`config.mk`:
```
export PLATFORM = asap7
export DESIGN_NAME = if_fetch_unit_flat
export DESIGN_NICKNAME = d
export VERILOG_FILES = /design/src/rtl/mips_fetch_pkg.sv /design/src/rtl/if_fetch_unit_if.sv /design/src/rtl/fetch_hold_buf.sv /design/src/rtl/if_fetch_unit.sv /design/src/flat_wrapper.sv
export SDC_FILE = /design/constraint.sdc
export NUM_CORES = 1
export LEC_CHECK = 0
export BUFFER_PORTS_ARGS = -buffer_cell BUFx2_ASAP7_75t_R
export CAP_MARGIN = 40
export CELL_PAD_IN_SITES_DETAIL_PLACEMENT = 0
export CELL_PAD_IN_SITES_GLOBAL_PLACEMENT = 2
export CORE_ASPECT_RATIO = 2
export CORE_MARGIN = 3
export CORE_UTILIZATION = 28
export CORNER = TC
export CTS_CLUSTER_DIAMETER = 50
export DETAILED_ROUTE_END_ITERATION = 16
export PLACE_DENSITY_LB_ADDON = 0.05
export SLEW_MARGIN = 10
export SYNTH_ARGS = -nofsm -noshare
export SYNTH_HDL_FRONTEND = slang
export SYNTH_SLANG_ARGS = --single-unit
```
`constraint.sdc`:
```
# times in ps, capacitances in fF
create_clock -name clk -period 310 [get_ports clk]
set_input_delay 62 -clock clk [delete_from_list [all_inputs] [get_ports clk]]
set_output_delay 62 -clock clk [all_outputs]
set_load 1 [all_outputs]
```
`src/rtl/mips_fetch_pkg.sv`:
```
// Shared types and constants for the instruction-fetch stage.
//   fetch_state_e : fetch sequencer states
//   fetch_pkt_t   : instruction/PC pair handed to IF/ID
//   NOP, PC_INCR, ALIGN_MASK, align_pc()
package mips_fetch_pkg;

  localparam int unsigned XLEN = 32;

  typedef enum logic [1:0] {
    S_BOOT  = 2'd0,
    S_FETCH = 2'd1,
    S_HALT  = 2'd2
  } fetch_state_e;

  typedef struct packed {
    logic [XLEN-1:0] instr;
    logic [XLEN-1:0] pc;
  } fetch_pkt_t;

  // MIPS sll $0,$0,0
  localparam logic [XLEN-1:0] NOP        = 32'h0000_0000;
  localparam logic [XLEN-1:0] PC_INCR    = 32'd4;
  localparam logic [XLEN-1:0] ALIGN_MASK = 32'hFFFF_FFFC;

  // Force a byte address onto a word boundary.
  function automatic logic [XLEN-1:0] align_pc(input logic [XLEN-1:0] addr);
    return addr & ALIGN_MASK;
  endfunction

endpackage

```
`src/rtl/if_fetch_unit_if.sv`:
```
// Instruction-memory read handshake.
//   imem_req/imem_addr   : request from the fetch unit
//   imem_rdata/imem_ready: response from memory (rdata valid only with ready)
// Modports: master = fetch unit, slave = instruction memory.
interface if_fetch_unit_if;
  import mips_fetch_pkg::*;

  logic            imem_req;
  logic [XLEN-1:0] imem_addr;
  logic [XLEN-1:0] imem_rdata;
  logic            imem_ready;

  modport master (
    output imem_req,
    output imem_addr,
    input  imem_rdata,
    input  imem_ready
  );

  modport slave (
    input  imem_req,
    input  imem_addr,
    output imem_rdata,
    output imem_ready
  );

endinterface

```
`src/rtl/fetch_hold_buf.sv`:
```
// Single-entry instruction/PC holding register between memory and IF/ID.
//   clk, reset   : clock, async active-low reset
//   load_i       : capture pkt_i (accepted memory response)
//   flush_i      : discard held entry (redirect), highest priority
//   drain_i      : downstream consumed the entry this edge
//   pkt_i        : incoming instruction/PC
//   pkt_o/valid_o: held instruction/PC and its valid flag
module fetch_hold_buf
  import mips_fetch_pkg::*;
#(
  parameter logic [XLEN-1:0] RESET_PC  = 32'h0000_0000,
  parameter logic [XLEN-1:0] NOP_INSTR = NOP
) (
  input  logic       clk,
  input  logic       reset,
  input  logic       load_i,
  input  logic       flush_i,
  input  logic       drain_i,
  input  fetch_pkt_t pkt_i,
  output fetch_pkt_t pkt_o,
  output logic       valid_o
);

  fetch_pkt_t pkt_q;
  logic       valid_q;

  // Instruction falls back to NOP whenever the entry is invalidated, so the
  // output never needs a mux behind the register.
  always_ff @(posedge clk or negedge reset) begin
    if (!reset) begin
      pkt_q.instr <= NOP_INSTR;
      pkt_q.pc    <= RESET_PC;
      valid_q     <= 1'b0;
    end else if (flush_i) begin
      pkt_q.instr <= NOP_INSTR;
      valid_q     <= 1'b0;
    end else if (load_i) begin
      pkt_q       <= pkt_i;
      valid_q     <= 1'b1;
    end else if (drain_i) begin
      pkt_q.instr <= NOP_INSTR;
      valid_q     <= 1'b0;
    end
  end

  assign pkt_o   = pkt_q;
  assign valid_o = valid_q;

endmodule

```
`src/rtl/if_fetch_unit.sv`:
```
// Instruction-fetch stage: owns the fetch PC, runs the imem handshake,
// applies redirects and holds one instruction while IF/ID stalls.
//   clk, reset        : clock, async active-low reset
//   stall_in          : downstream hold (0 = IF/ID samples this edge)
//   redirect_valid/_target : taken branch/jump, target low bits ignored
//   halt_in           : stop fetching until the next redirect
//   imem              : if_fetch_unit_if.master memory handshake
//   instruction_out, pc_out, fetch_valid : registered IF/ID payload
//   perf_fetched, perf_stall_cycles : counters, live only when
//                       IF_FETCH_PERF_CNT_EN is defined, else tied to 0
module if_fetch_unit
  import mips_fetch_pkg::*;
#(
  parameter logic [XLEN-1:0] RESET_PC  = 32'h0000_0000,
  parameter logic [XLEN-1:0] NOP_INSTR = NOP
) (
  input  logic                 clk,
  input  logic                 reset,
  input  logic                 stall_in,
  input  logic                 redirect_valid,
  input  logic [XLEN-1:0]      redirect_target,
  input  logic                 halt_in,
  if_fetch_unit_if.master      imem,
  output logic [XLEN-1:0]      instruction_out,
  output logic [XLEN-1:0]      pc_out,
  output logic                 fetch_valid,
  output logic [XLEN-1:0]      perf_fetched,
  output logic [XLEN-1:0]      perf_stall_cycles
);

  fetch_state_e    state_q;
  logic [XLEN-1:0] pc_q;
  logic            buf_valid;
  logic            capture_c;
  fetch_pkt_t      buf_pkt;
  fetch_pkt_t      cap_pkt;

  // Request is suppressed while a stalled entry is held or a redirect is
  // changing the address, so imem_addr stays stable across wait states.
  assign imem.imem_req  = (state_q == S_FETCH) && !(buf_valid && stall_in)
                          && !redirect_valid;
  assign imem.imem_addr = pc_q;
  assign capture_c      = imem.imem_req && imem.imem_ready;

  assign cap_pkt.instr = imem.imem_rdata;
  assign cap_pkt.pc    = pc_q;

  // Sequencer and fetch PC; redirect overrides everything except reset.
  always_ff @(posedge clk or negedge reset) begin
    if (!reset) begin
      state_q <= S_BOOT;
      pc_q    <= RESET_PC;
    end else if (redirect_valid) begin
      state_q <= S_FETCH;
      pc_q    <= align_pc(redirect_target);
    end else begin
      if (capture_c) begin
        pc_q <= XLEN'(pc_q + PC_INCR);
      end
      case (state_q)
        S_BOOT:  state_q <= S_FETCH;
        S_FETCH: if (halt_in) state_q <= S_HALT;
        S_HALT:  state_q <= S_HALT;
        default: state_q <= S_BOOT;
      endcase
    end
  end

  fetch_hold_buf #(
    .RESET_PC  (RESET_PC),
    .NOP_INSTR (NOP_INSTR)
  ) u_hold_buf (
    .clk     (clk),
    .reset   (reset),
    .load_i  (capture_c),
    .flush_i (redirect_valid),
    .drain_i (!stall_in),
    .pkt_i   (cap_pkt),
    .pkt_o   (buf_pkt),
    .valid_o (buf_valid)
  );

  assign instruction_out = buf_pkt.instr;
  assign pc_out          = buf_pkt.pc;
  assign fetch_valid     = buf_valid;

`ifdef IF_FETCH_PERF_CNT_EN
  logic [XLEN-1:0] perf_fetched_q;
  logic [XLEN-1:0] perf_stall_q;

  // Free-running wrapping event counters.
  always_ff @(posedge clk or negedge reset) begin
    if (!reset) begin
      perf_fetched_q <= '0;
      perf_stall_q   <= '0;
    end else begin
      if (capture_c) begin
        perf_fetched_q <= XLEN'(perf_fetched_q + XLEN'(1));
      end
      if (stall_in && buf_valid) begin
        perf_stall_q <= XLEN'(perf_stall_q + XLEN'(1));
      end
    end
  end

  assign perf_fetched      = perf_fetched_q;
  assign perf_stall_cycles = perf_stall_q;
`else
  assign perf_fetched      = '0;
  assign perf_stall_cycles = '0;
`endif

endmodule
```
`src/flat_wrapper.sv`:
```
// flat-port wrapper written by rule: the top's interface ports become plain ports
module if_fetch_unit_flat import mips_fetch_pkg::*;
#(
  parameter logic [XLEN-1:0] RESET_PC  = 32'h0000_0000,
  parameter logic [XLEN-1:0] NOP_INSTR = NOP
)
  (clk, reset, stall_in, redirect_valid, redirect_target, halt_in, instruction_out, pc_out, fetch_valid, perf_fetched, perf_stall_cycles, imem_imem_req, imem_imem_addr, imem_imem_rdata, imem_imem_ready);
  if_fetch_unit_if imem_i ();
  input  logic clk;
  input  logic reset;
  input  logic stall_in;
  input  logic redirect_valid;
  input  logic [XLEN-1:0] redirect_target;
  input  logic halt_in;
  output logic [XLEN-1:0] instruction_out;
  output logic [XLEN-1:0] pc_out;
  output logic fetch_valid;
  output logic [XLEN-1:0] perf_fetched;
  output logic [XLEN-1:0] perf_stall_cycles;
  output wire logic [$bits(imem_i.imem_req)-1:0] imem_imem_req;
  output wire logic [$bits(imem_i.imem_addr)-1:0] imem_imem_addr;
  input wire logic [$bits(imem_i.imem_rdata)-1:0] imem_imem_rdata;
  input wire logic [$bits(imem_i.imem_ready)-1:0] imem_imem_ready;
  assign imem_imem_req = imem_i.imem_req;
  assign imem_imem_addr = imem_i.imem_addr;
  assign imem_i.imem_rdata = imem_imem_rdata;
  assign imem_i.imem_ready = imem_imem_ready;
  if_fetch_unit #(.RESET_PC(RESET_PC), .NOP_INSTR(NOP_INSTR)) u_core (.clk(clk), .reset(reset), .stall_in(stall_in), .redirect_valid(redirect_valid), .redirect_target(redirect_target), .halt_in(halt_in), .imem(imem_i), .instruction_out(instruction_out), .pc_out(pc_out), .fetch_valid(fetch_valid), .perf_fetched(perf_fetched), .perf_stall_cycles(perf_stall_cycles));
endmodule
```
### Word-level counts from Yosys, hierarchy flattened

Index checks and enable logic that the tools add are counted.

| storage, ports and cells | value |
|---|---|
| register bits | 99 |
| bits in latches | 0 |
| RAM bits | 0 |
| memory bits (read-only) | 0 |
| input bits | 70 |
| output and inout bits | 162 |
| memories | 0 |

| cells by class | value |
|---|---|
| add/subtract/negate cells | 1 |
| multipliers | 0 |
| div/mod/pow operators | 0 |
| magnitude comparators | 0 |
| equality and inequality tests | 4 |
| shift-type cells | 0 |
| muxes and demuxes | 11 |
| bitwise logic cells | 1 |
| reductions and logical operators | 9 |

Operators with widths:

| cell | number |
|---|---|
| 32-bit 2-to-1 mux | 5 |
| 32-bit by 3-bit adder with 32-bit output, second input constant | 1 |
| 2-bit case mux with 3 select lines | 1 |
| 1-bit logical AND | 4 |
| 2-bit 2-to-1 mux | 2 |
| 1-bit 2-to-1 mux | 3 |
| 3-bit by 1-bit inequality test with 1-bit output, second input constant | 1 |
| 3-bit inequality test, second input constant | 1 |
| 2-bit by 1-bit == test with 1-bit output, second input constant | 1 |
| 2-bit == test, second input constant | 1 |
| 1-bit zero test | 2 |
| 2-bit zero test | 1 |
| 2-bit AND reduction | 1 |
| 2-bit nonzero test | 1 |
| 1-bit inverter | 1 |

### Logic depth before layout (Yosys ltp)

Gate-level depths: netlist (run 1).

| depth | value |
|---|---|
| depth after elaboration | 7 |
| mapped depth | 8 |
| depth with buffers taken out | 6 |

### Cells and area by module

Synthesis (run 1) repeated with hierarchy kept, for this count alone.

| second synthesis, totals | value |
|---|---|
| cell total of the unflattened synthesis | 599 |
| area total of the unflattened synthesis | 78.572 um^2 |

By module, submodules not included:

| module | instances | cells an instance | area each (um^2) | seq. area each (um^2) |
|---|---|---|---|---|
| fetch_hold_buf | 1 | 287 | 43.026 | 24.640 |
| if_fetch_unit | 1 | 312 | 35.546 | 12.131 |

### Worst setup path after synthesis (run 1)

Ideal clock, no wire load.

| path | value |
|---|---|
| path type | register to register |
| start point | register u_core.pc_q[7], in the netlist u_core.imem.imem_addr[7] |
| end point | register u_core.pc_q[26], in the netlist u_core.imem.imem_addr[26] |
| arrival | 296.3 ps |
| path slack | -13.6 ps |
| stages on the path, launching flop included | 7 |
| path buffers | 1 |
| clock period less this slack | 323.6 ps |
| path through | DFFASRHQNx1 -> OR4x2 -> OR4x1 -> BUFx6f -> OR5x1 -> OR3x1 -> NAND3x1 |

| on the way | value |
|---|---|
| word-level cells in the longest chain between the ends | 3 |

Ends and longest elaborated chain:

| item | line | text |
|---|---|---|
| start, declared | if_fetch_unit.sv:32 | `logic [XLEN-1:0] pc_q;` |
| start signal, assigned | if_fetch_unit.sv:55 | `pc_q <= align_pc(redirect_target);` |
| start signal, assigned | if_fetch_unit.sv:58 | `pc_q <= XLEN'(pc_q + PC_INCR);` |
| 32-bit by 3-bit adder with 32-bit output | if_fetch_unit.sv:58 |  |
| 32-bit 2-to-1 mux | if_fetch_unit.sv:57 | `if (capture_c) begin` |
| 32-bit 2-to-1 mux | if_fetch_unit.sv:53 | `end else if (redirect_valid) begin` |

Every way passes these cells. The select of a mux whose other input is x is not followed.
A chain may end at the register's enable or synchronous reset.

### Final worst setup path (run 1)

| path | value |
|---|---|
| start point | register u_core.pc_q[23], in the netlist u_core.imem.imem_addr[23] |
| end point | register u_core.pc_q[29], in the netlist u_core.imem.imem_addr[29] |

Same word-level chain as after synthesis.

==> impl_results.md, run 1 <==
- Syn Inst Count: roughly 550
- Initial DRT Pass Iterations: 4
- Synth area leader: DFFASRHQNx1
- Drt drc: 0
- Clock net sink count: 95
- Fin nets: 896
- Share of layout cells above drive strength 1: roughly a third
- First-pass GRT wire length: about 3.8 mm
- Overall power: 950 uW
- Die H: 28.9 um
- FFs w/ async S/R, synth: 100%
- CTS Buf Count: 9
- Vias in the first global route: 5,855
- Max-cap viol count: 0
- Part of the cycle the worst path needs: 97.4%
- Yosys Warn Count: 1
- 1st-iter DRT viols: approximately 230
- Post-synth top cells: INVx1, BUFx2, DFFASRHQNx1, AO21x1, AO32x1
- Yosys cell types: 32
- Post-place setup slack: 0.495 ps
- P&R area growth vs syn: 31.2%
- Die area: around 510 um2
- RePlAce Congestion: around 0.56
- Setup TNS Final: 0 ps
- Later-pin clock latency in the skew report: 57 ps
- Via/cell ratio: 6.04
- Post-detailed-route count of antenna-violating nets: 0
- ANT cells: 0
- Crit path max fanout: 4
- Chip width: between 15 and 20 um
- Clock Skews: between 3 and 4 ps
- Post-Syn Area: approximately 74 um2
- Most common cell in the netlist: INVx1
- Main flop type after synthesis: DFFASRHQNx1
- Startpoint types: flop
- CTS H-tree lvls: 3
- Status: finished, final reports clean
- P per Cell Area: roughly 9800 nW/um2
- PortBufs: 161
- Clk root buf: BUFx8
- Final WS setup: between 8 and 9 ps
- Largest net degree at the start of global routing: 44
- Post-layout min period: roughly 300 ps
- Final-report hold violation count: 0
- Top post-synthesis cells by area: DFFASRHQNx1, BUFx2, AO32x1
- Top cell type's share of synthesized area: 48.9%
- F_max: 3310 MHz
- Sequential share of the synthesized area: 48.9%
- Worst VDD drop: between 2000 and 2500 uV
- Clock buffer depth: 2
- Slew headroom: just under 70%
- Total routed wirelength: ~2.7 mm
- Worst-path clk slew: 18 ps
- CP Class: reg -> reg
- GR Overflow Total: 0
- CTS tree: built
- Worst-margin pin slew: a little under 100 ps
- Max-slew violations: 0
- Global router's overall resource usage: 6.28%
- Tightest Hold Check Type: in -> async
- Setup violations, final: 0
- Leak: about 0.062 uW
- Via count: roughly 6,000
- Crit. End Element: flop
- Critical Path AT: 353 ps
- Syn Area/Cell: 0.134 um2
- DP HPWL: about 2.2 mm
- Routed length per instance: roughly 2.7 um
- Core Rows: between 80 and 90
- I/O pin cnt: around 230
- Initial core utilization: between 20% and 30%
- #FFs+latches synth: 95
- RSZ-0062 raised after global routing: false
- Required time worst endpoint: ~360 ps
- Core area: ~260 um2
cells by family (layout without fill, tap and decap cells):
logic type,Yosys count,count (layout),share of synthesized area (%)
compound gates,159,159,23.1
buf+inv,205,326,16.2
xor+xnor,1,1,0.218
simple gates,85,85,11.4
flops,95,95,48.9
other cells,2,163,0.119
stage by stage:
step / cell area [um2] / hold slack [ps] / util [%] / cells
after floorplan: 80.6 / 40.8 / - / 708
after global placement: 94.3 / 58.4 / 36.5 / 982
after detailed placement: 94.3 / 59.2 / 36.5 / 982
after CTS: 96.3 / 8.30 / 37.3 / 996
after global routing: 96.5 / 7.32 / 37.4 / 997
final: 96.5 / 9.60 / 37.4 / 997
metal layers:
layer | wire, um | track usage (%) | up-vias
M7 | 0 | 0 | -
M6 | 0 | 0 | 0
M5 | 149 | 2.73 | 2
M4 | 572 | 6.88 | 85
M3 | 1110 | 11.0 | 427
M2 | 843 | 10.8 | 3306
M1 | - | - | 2201
path summary, 6_finish.rpt:
| kind | to | cells past startpoint | slack, ps | startpoint |
|---|---|---|---|---|
| worst max-delay path | u_core.imem.imem_addr[29] | 5 | 8 | u_core.imem.imem_addr[23] |
| worst min-delay path | u_core.u_hold_buf.pkt_o[47] | 1 | 10 | reset |
| worst max register to register | u_core.imem.imem_addr[29] | 5 | 8 | u_core.imem.imem_addr[23] |
| worst min register to register | u_core.u_hold_buf.pkt_o[30] | 1 | 58 | u_core.u_hold_buf.pkt_o[30] |
| max in group asynchronous | u_core.u_hold_buf.pkt_o[27] | 2 | 198 | reset |
| min in group clk | u_core.u_hold_buf.pkt_o[50] | 2 | 23 | imem_imem_rdata[18] |
report_power, final:
part | internal (uW) | leakage [uW] | switching (uW) | total [uW]
clock network | 120 | 0.00267 | 123 | 243
registers | 357 | 0.0160 | 27.7 | 385
logic | 160 | 0.0432 | 161 | 322
layout make-up:
type | instances | area, um2
fill | 1415 | 162
sequential | 95 | 36.0
multi-input combinational | 245 | 25.5
timing repair buffer | 206 | 16.3
tie | 163 | 7.13
tap | 168 | 4.90
inverter | 106 | 4.65
clock buffer | 13 | 1.97
clock inverter | 1 | 0.0729
cell usage in the layout, fill, tap and decap left out, drive strengths merged, types with 13 or more instances in the layout:
master,Yosys,routed
AO21,59,59
AO32,48,48
BUF,99,219
DFFASRHQN,95,95
INV,106,107
NOR2,14,14
OA21,30,30
OR3,17,17
OR4,13,13
TIEHI,1,95
TIELO,1,68
flip-flops by register name, summed over array words and instances, names as in the netlist:
signal	count
u_core.u_hold_buf.pkt_o	62
u_core.u_hold_buf.valid_o	1
u_core.state_q	2
u_core.imem.imem_addr	30
worst max-delay path: stages (launching register included):
cell         delay [ps]
DFFASRHQNx1          72
OR3x1                43
OR5x1                59
OR5x1                57
OA211x2              36
OR3x1                29
timing repair:
action / in CTS / in global routing
setup buffers: 0 / 1
setup endpoints to repair: 0 / 3
resized for setup: 0 / 2
hold buffers: 0 / 0
Note: power is estimated with default switching activity, not from simulation.
==> run 2, diff against run 1 <==
==> constraint.sdc (replaced) <==
# times in ps, capacitances in fF
create_clock -name clk -period 310 [get_ports clk]
set_input_delay 46.5 -clock clk [delete_from_list [all_inputs] [get_ports clk]]
set_output_delay 46.5 -clock clk [all_outputs]
set_load 1 [all_outputs]
==> run 2 against run 1 <==
Compared with the run above: fmax grew 1.1%; cell count up 0.20%; clock skew about the same; sequential share of layout area barely moved; die area unchanged; critical path depth unchanged; hold slack worse by 3.2 ps.
==> impl_results.md, run 2 (synthesized netlist as in run 1, its figures left out) <==
- Delay-heaviest family, CP: simple AND/OR/NAND/NOR gates
- DP HPWL: about 2.2 mm
- CTS H-tree lvls: 3
- Global routing's busiest layer: M2
- Required time worst endpoint: approximately 350 ps
- Worst-margin pin slew: between 100 and 150 ps
- Core area: between 200 and 300 um2
- Final-report hold violation count: 0
- Setup violations, final: 0
- Most frequent cells in the layout: BUFx2, INVx1, DFFASRHQNx1, TIEHIx1, TIELOx1
- RSZ-0062 raised after global routing: false
- Clock net sink count: 95
- Post-layout min period: 299 ps
- Via/cell ratio: 6.12
- Status: finished, final reports clean
- Critical Path AT: ~340 ps
- Share of layout cells above drive strength 1: between 30% and 40%
- CP Cell Sequence: OR4x2, OR4x1, OR5x1, OR3x1, NAND3x1
- Worst VDD drop: about 2800 uV
- Worst-case reg-to-reg path depth: 5
- ANT cells: 0
- Filler cell count: between 1,000 and 1,500
- Critical path's largest stage delay: 71 ps
- Drt drc: 0
- Clock buffer depth: 2
- Initial DRT Pass Iterations: 4
- PortBufs: 161
- Fin nets: between 800 and 900
- Post-detailed-route count of antenna-violating nets: 0
- Core Rows: 84
- 1st-iter DRT viols: between 150 and 200
- Worst flop-to-flop path startpoint: u_core.imem.imem_addr[6]
- Core Util, Final: between 30% and 40%
- Max-cap viol count: 0
- I/O pin cnt: approximately 230
- Crit. End Element: flop
- Startpoint types: flop
- Total routed wirelength: ~2.7 mm
- GRT M4 Usage: under 10%
- Initial core utilization: 28.5%
- CP Class: reg -> reg
- Chip width: around 17 um
- M2 global-route usage: approximately an eighth
- RePlAce Congestion: between 0.5 and 0.6
- CTS Buf Count: 9
- Slowest stage cell, crit path: DFFASRHQNx1
- Leak: about 0.062 uW
- CTS tree: built
- Global router's overall resource usage: under 10%
- P&R area growth vs syn: 31.4%
- Largest net degree at the start of global routing: 49
- Overall power: ~970 uW
- Routed length per instance: around 2.7 um
- Max-slew violations: 0
- GR Util M3: 11.0%
- GR Overflow Total: 0
- Via count: around 6,000
- Vias in the first global route: 5,938
- Die H: around 29 um
- FF-to-FF End: u_core.imem.imem_addr[26]
- Clk root buf: BUFx8
- First-pass GRT wire length: 3.84 mm
- Largest register FFs: 62
- Buf+Inv Stages, Crit Path: 0
- Tightest Hold Check Type: in -> async
- Slew headroom: 58.0%
- F_max: around 3300 MHz
- Commonest non-fill, non-tap cell in the layout: BUFx2
- Crit path max fanout: 4
- P per Cell Area: between 10,000 and 15,000 nW/um2
- Clock Skews: approximately 3.3 ps
- Part of the cycle the worst path needs: a little over nine tenths
- Later-pin clock latency in the skew report: between 50 and 60 ps
- Die area: ~510 um2
- Worst reg2reg setup slack: between 10 and 15 ps
- Worst-path clk slew: ~19 ps
[run 2: cell count changes in the layout (fill, tap and decap cells not counted)]
cell    before  now
BUFx6f       7    2
INVx4        0    3
BUFx3       39   41
AND2x2       5    4
AND2x4       0    1
BUFx10       0    1
BUFx4f       0    1
OR3x1       17   16
OR3x2        0    1
[run 2: per-layer routing]
metal	vias up	wire (um)	share of wire, %
M2	3377	886	33
M6	0	0	0
M1	2203	-	-
M5	0	168	6.2
M3	462	1100	41
M4	72	542	20
M7	-	0	0
[run 2: layout make-up]
| cell class | count | area [um2] | share of cell area [%] |
|---|---|---|---|
| multi-input combinational | 245 | 25.6 | 26.5 |
| timing repair buffer | 206 | 16.0 | 16.5 |
| tie | 163 | 7.13 | 7.38 |
| clock inverter | 4 | 0.335 | 0.347 |
| sequential | 95 | 36.0 | 37.3 |
| inverter | 106 | 4.65 | 4.81 |
| clock buffer | 12 | 2.03 | 2.10 |
| tap | 168 | 4.90 | 5.07 |
[run 2: power breakdown]
group / switching (uW) / leakage [uW] / internal (uW)
clock network: 134 / 0.00315 / 132
logic: 161 / 0.0427 / 158
registers: 27.5 / 0.0160 / 357
[run 2: through the flow]
step           hold WS [ps]  cell area [um2]  setup slack (ps)  setup TNS (ps)  cells
2_1_floorplan          25.3             80.6             -12.2           -12.2    708
3_3_place_gp           58.3             93.9              1.40               0    981
3_5_place_dp           58.7             93.9            -0.635          -0.635    981
4_1_cts                3.20             96.3              2.01               0    998
5_1_grt                2.13             96.7            0.0657               0    999
6_report               6.39             96.7              11.4               0    999
[run 2: how the worst max path moves through the flow]
| stage | startpoint | to | slack [ps] | cells past startpoint |
|---|---|---|---|---|
| after floorplan | u_core.imem.imem_addr[7] | u_core.imem.imem_addr[26] | -12 | 6 |
| after CTS | u_core.imem.imem_addr[10] | u_core.imem.imem_addr[27] | 2 | 5 |
| after detailed placement | redirect_valid | u_core.imem.imem_addr[11] | -0.6 | 8 |
| final | u_core.imem.imem_addr[6] | u_core.imem.imem_addr[26] | 11 | 5 |
| after global placement | u_core.imem.imem_addr[7] | u_core.imem.imem_addr[26] | 1 | 5 |
| after global routing | u_core.imem.imem_addr[6] | u_core.imem.imem_addr[22] | 0.07 | 6 |
[run 2: what timing repair did]
item	CTS	global route
setup buffers	0	1
endpoints found under the hold margin	7	0
setup endpoints to repair	0	24
gates resized for setup	0	5
hold buffers	1	0
==> run 3, diff against run 2 <==
SYNTH_HIERARCHICAL = 1   (was not set)
SYNTH_MINIMUM_KEEP_SIZE = 0   (was not set)
==> run 3 against run 2 <==
Compared with the run above: fmax decreased by 2.3%; clock power increased by 7%; critical endpoint is now u_core/imem.imem_addr[4]; non-clock buffer count up 5; hold slack gained 2.3 ps.
==> impl_results.md, run 3 <==
- PortBufs: about 160
- Placed Cells: 1,036
- Reg area: between 30 and 40 um2
- Main flop type after synthesis: DFFASRHQNx1
- Global router's overall resource usage: under 10%
- Worst-case reg-to-reg path depth: 8
- Post-synth top cells: INVx1, DFFASRHQNx1, BUFx2, AO32x1, AND2x2
- Die H: slightly below 30 um
- Setup TNS Final: 0 ps
- Clock buffer depth: 2
- Required time worst endpoint: 349 ps
- Largest net degree at the start of global routing: 65
- DP HPWL: between 2 and 2.5 mm
- FF-to-FF End: u_core/imem.imem_addr[4]
- M3 wire len: 1.25 mm
- Max-slew violations: 0
- Delay-heaviest family, CP: buffers and inverters
- Critical Path AT: approximately 340 ps
- Critical path's largest stage delay: ~64 ps
- P&R area growth vs syn: 29.8%
- Most common cell in the netlist: INVx1
- Setup violations, final: 0
- CTS H-tree lvls: 3
- Crit path max fanout: 18
- Post-Syn Area: about 79 um2
- RePlAce Congestion: about 0.57
- Initial core utilization: between 20% and 30%
- Die area: 530 um2
- First-pass GRT wire length: between 3 and 4 mm
- Finished Layout Cells: ~1,100
- Most frequent cells in the layout: BUFx2, INVx1, DFFASRHQNx1, TIEHIx1, TIELOx1
- Part of the cycle the worst path needs: a little over nine tenths
- Chip width: between 15 and 20 um
- Total routed wirelength: 2.83 mm
- CTS Buf Count: 9
- Syn Inst Count: about 600
- Fin nets: around 950
- M4 Wirelength: roughly 500 um
- Routed length per instance: roughly 2.7 um
- Vias in the first global route: 5,967
- 1st-iter DRT viols: around 170
- Filler cell count: around 1,500
- Top layer in use: M5
- Core area: approximately 270 um2
- Initial DRT Pass Iterations: 4
- Yosys Warn Count: 34
- Startpoint types: flop
- Worst-margin pin slew: around 140 ps
- Post-layout min period: ~310 ps
- Core Util, Final: 37.3%
- P per Cell Area: 9340 nW/um2
- Final-report hold violation count: 0
- Clk root buf: BUFx8
- Share of layout cells above drive strength 1: 36.7%
- M2 Wirelength: a little under 1 mm
- RSZ-0062 raised after global routing: true
- Slew headroom: between 50% and 60%
- Status: finished, final reports clean
- Overall power: roughly 950 uW
- Core Rows: 86
- Sequential share of the synthesized area: a little under half
- GR Overflow Total: 0
- Clock net sink count: between 90 and 100
- Slowest stage cell, crit path: DFFASRHQNx1
- Worst VDD drop: around 2900 uV
- Commonest non-fill, non-tap cell in the layout: BUFx2
- CP Cell Sequence: INVx2, AND2x2, OR5x1, INVx4, BUFx6f, BUFx6f, AO32x1, AO21x1
- I/O pin cnt: roughly 230
- Tightest Hold Check Type: in -> async
- CTS tree: built
- Drt drc: 0
- Post-detailed-route count of antenna-violating nets: 0
- Via count: between 6,000 and 7,000
- Worst flop-to-flop path startpoint: u_core/u_hold_buf/valid_o
- Clock Skews: approximately 3.3 ps
- Post-place setup slack: -3.86 ps
- Total stage count of the critical path: 8
- Crit. End Element: flop
- Buf+Inv Stages, Crit Path: 4
- Final WS setup: ~4.4 ps
- Worst-path clk slew: between 15 and 20 ps
- Setup crit end: u_core/imem.imem_addr[4]
- Yosys cell types: 34
- F_max: 3270 MHz
- Worst reg2reg setup slack: 4 ps
- Multi-input logic area: 28.2 um2
- CP Class: reg -> reg
- Later-pin clock latency in the skew report: 57 ps
- FFs w/ async S/R, synth: 100%
- Setup crit start: u_core/u_hold_buf/valid_o
- #FFs+latches synth: 97
- Top post-synthesis cells by area: DFFASRHQNx1, BUFx2, INVx1
- Syn Area/Cell: about 0.13 um2
- ANT cells: 0
- Largest register FFs: 64
- Most Frequent Cell on Critical Path: BUFx6f
- Max-cap viol count: 0
- Synth area leader: DFFASRHQNx1
- Leak: roughly 0.07 uW
- Top cell type's share of synthesized area: a little under half
- Via/cell ratio: about 6
==> run 3: changes by cell type after synthesis, sizes merged, moves of 5 or more <==
cell,change
OR3,-7
AO32,-6
AO221,+5
OA21,-23
OR4,+6
AND2,+36
AND3,+29
INV,+12
AO21,+7
==> run 3: worst register-to-register path, delay by kind of cell (launching register included) <==
family	cells	stage delay (ps)
buf+inv	4	99
compound gates	2	44
flops	1	64
simple gates	2	81
==> run 3: kinds of logic after synthesis <==
family	after synthesis	synth area share [%]
xor gates and xnor gates	1	0.204
AOI/OAI and AO/OA	137	19.2
and+or+nand+nor	141	16.5
other	3	0.167
DFF	97	46.8
buffers and inverters	220	17.1
==> run 3: repair_timing <==
item / in CTS / in global routing
setup buffers: 2 / 3
endpoints found under the setup margin: 14 / 64
pin swaps: 1 / 11
gates resized for setup: 0 / 5
endpoints found under the hold margin: 1 / 0
hold buffers: 1 / 0
==> run 3: power by group <==
group          leakage, uW  internal [uW]  switching, uW
clock network      0.00349            157            127
logic               0.0512            147            157
registers           0.0156            343           22.4
total               0.0703            646            306
==> run 3: cell type report <==
cell class	count	area share (%)
clock buffer	14	2.43
clock inverter	1	0.0715
inverter	118	5.16
multi-input combinational	279	27.7
sequential	97	36.1
tap	172	4.92
tie	165	7.08
timing repair buffer	211	16.6
==> run 3: per-stage QoR <==
step	cell area, um2	hold slack (ps)
after floorplan	85.9	25.3
after global placement	98.7	61.4
after detailed placement	98.7	62.8
after CTS	101	5.21
after global routing	102	4.19
final	102	8.65
==> run 3: worst min path at each step <==
| stage | end | slack [ps] | cells after the start |
|---|---|---|---|
| 2_1_floorplan | u_core/imem.imem_addr[10] | 25 | 0 |
| 3_5_place_dp | u_core/u_hold_buf/pkt_o[50] | 63 | 1 |
| 4_1_cts | u_core/u_hold_buf/pkt_o[63] | 5 | 2 |
| 3_3_place_gp | u_core/u_hold_buf/pkt_o[50] | 61 | 1 |
| 5_1_grt | u_core/u_hold_buf/pkt_o[63] | 4 | 2 |
| 6_report | u_core/u_hold_buf/pkt_o[50] | 9 | 2 |
==> run 3: layer usage <==
metal	vias to the layer above	track usage, %
M7	-	0
M2	3494	11.8
M1	2347	-
M4	75	5.74
M5	0	1.96
M3	397	11.5
M6	0	0
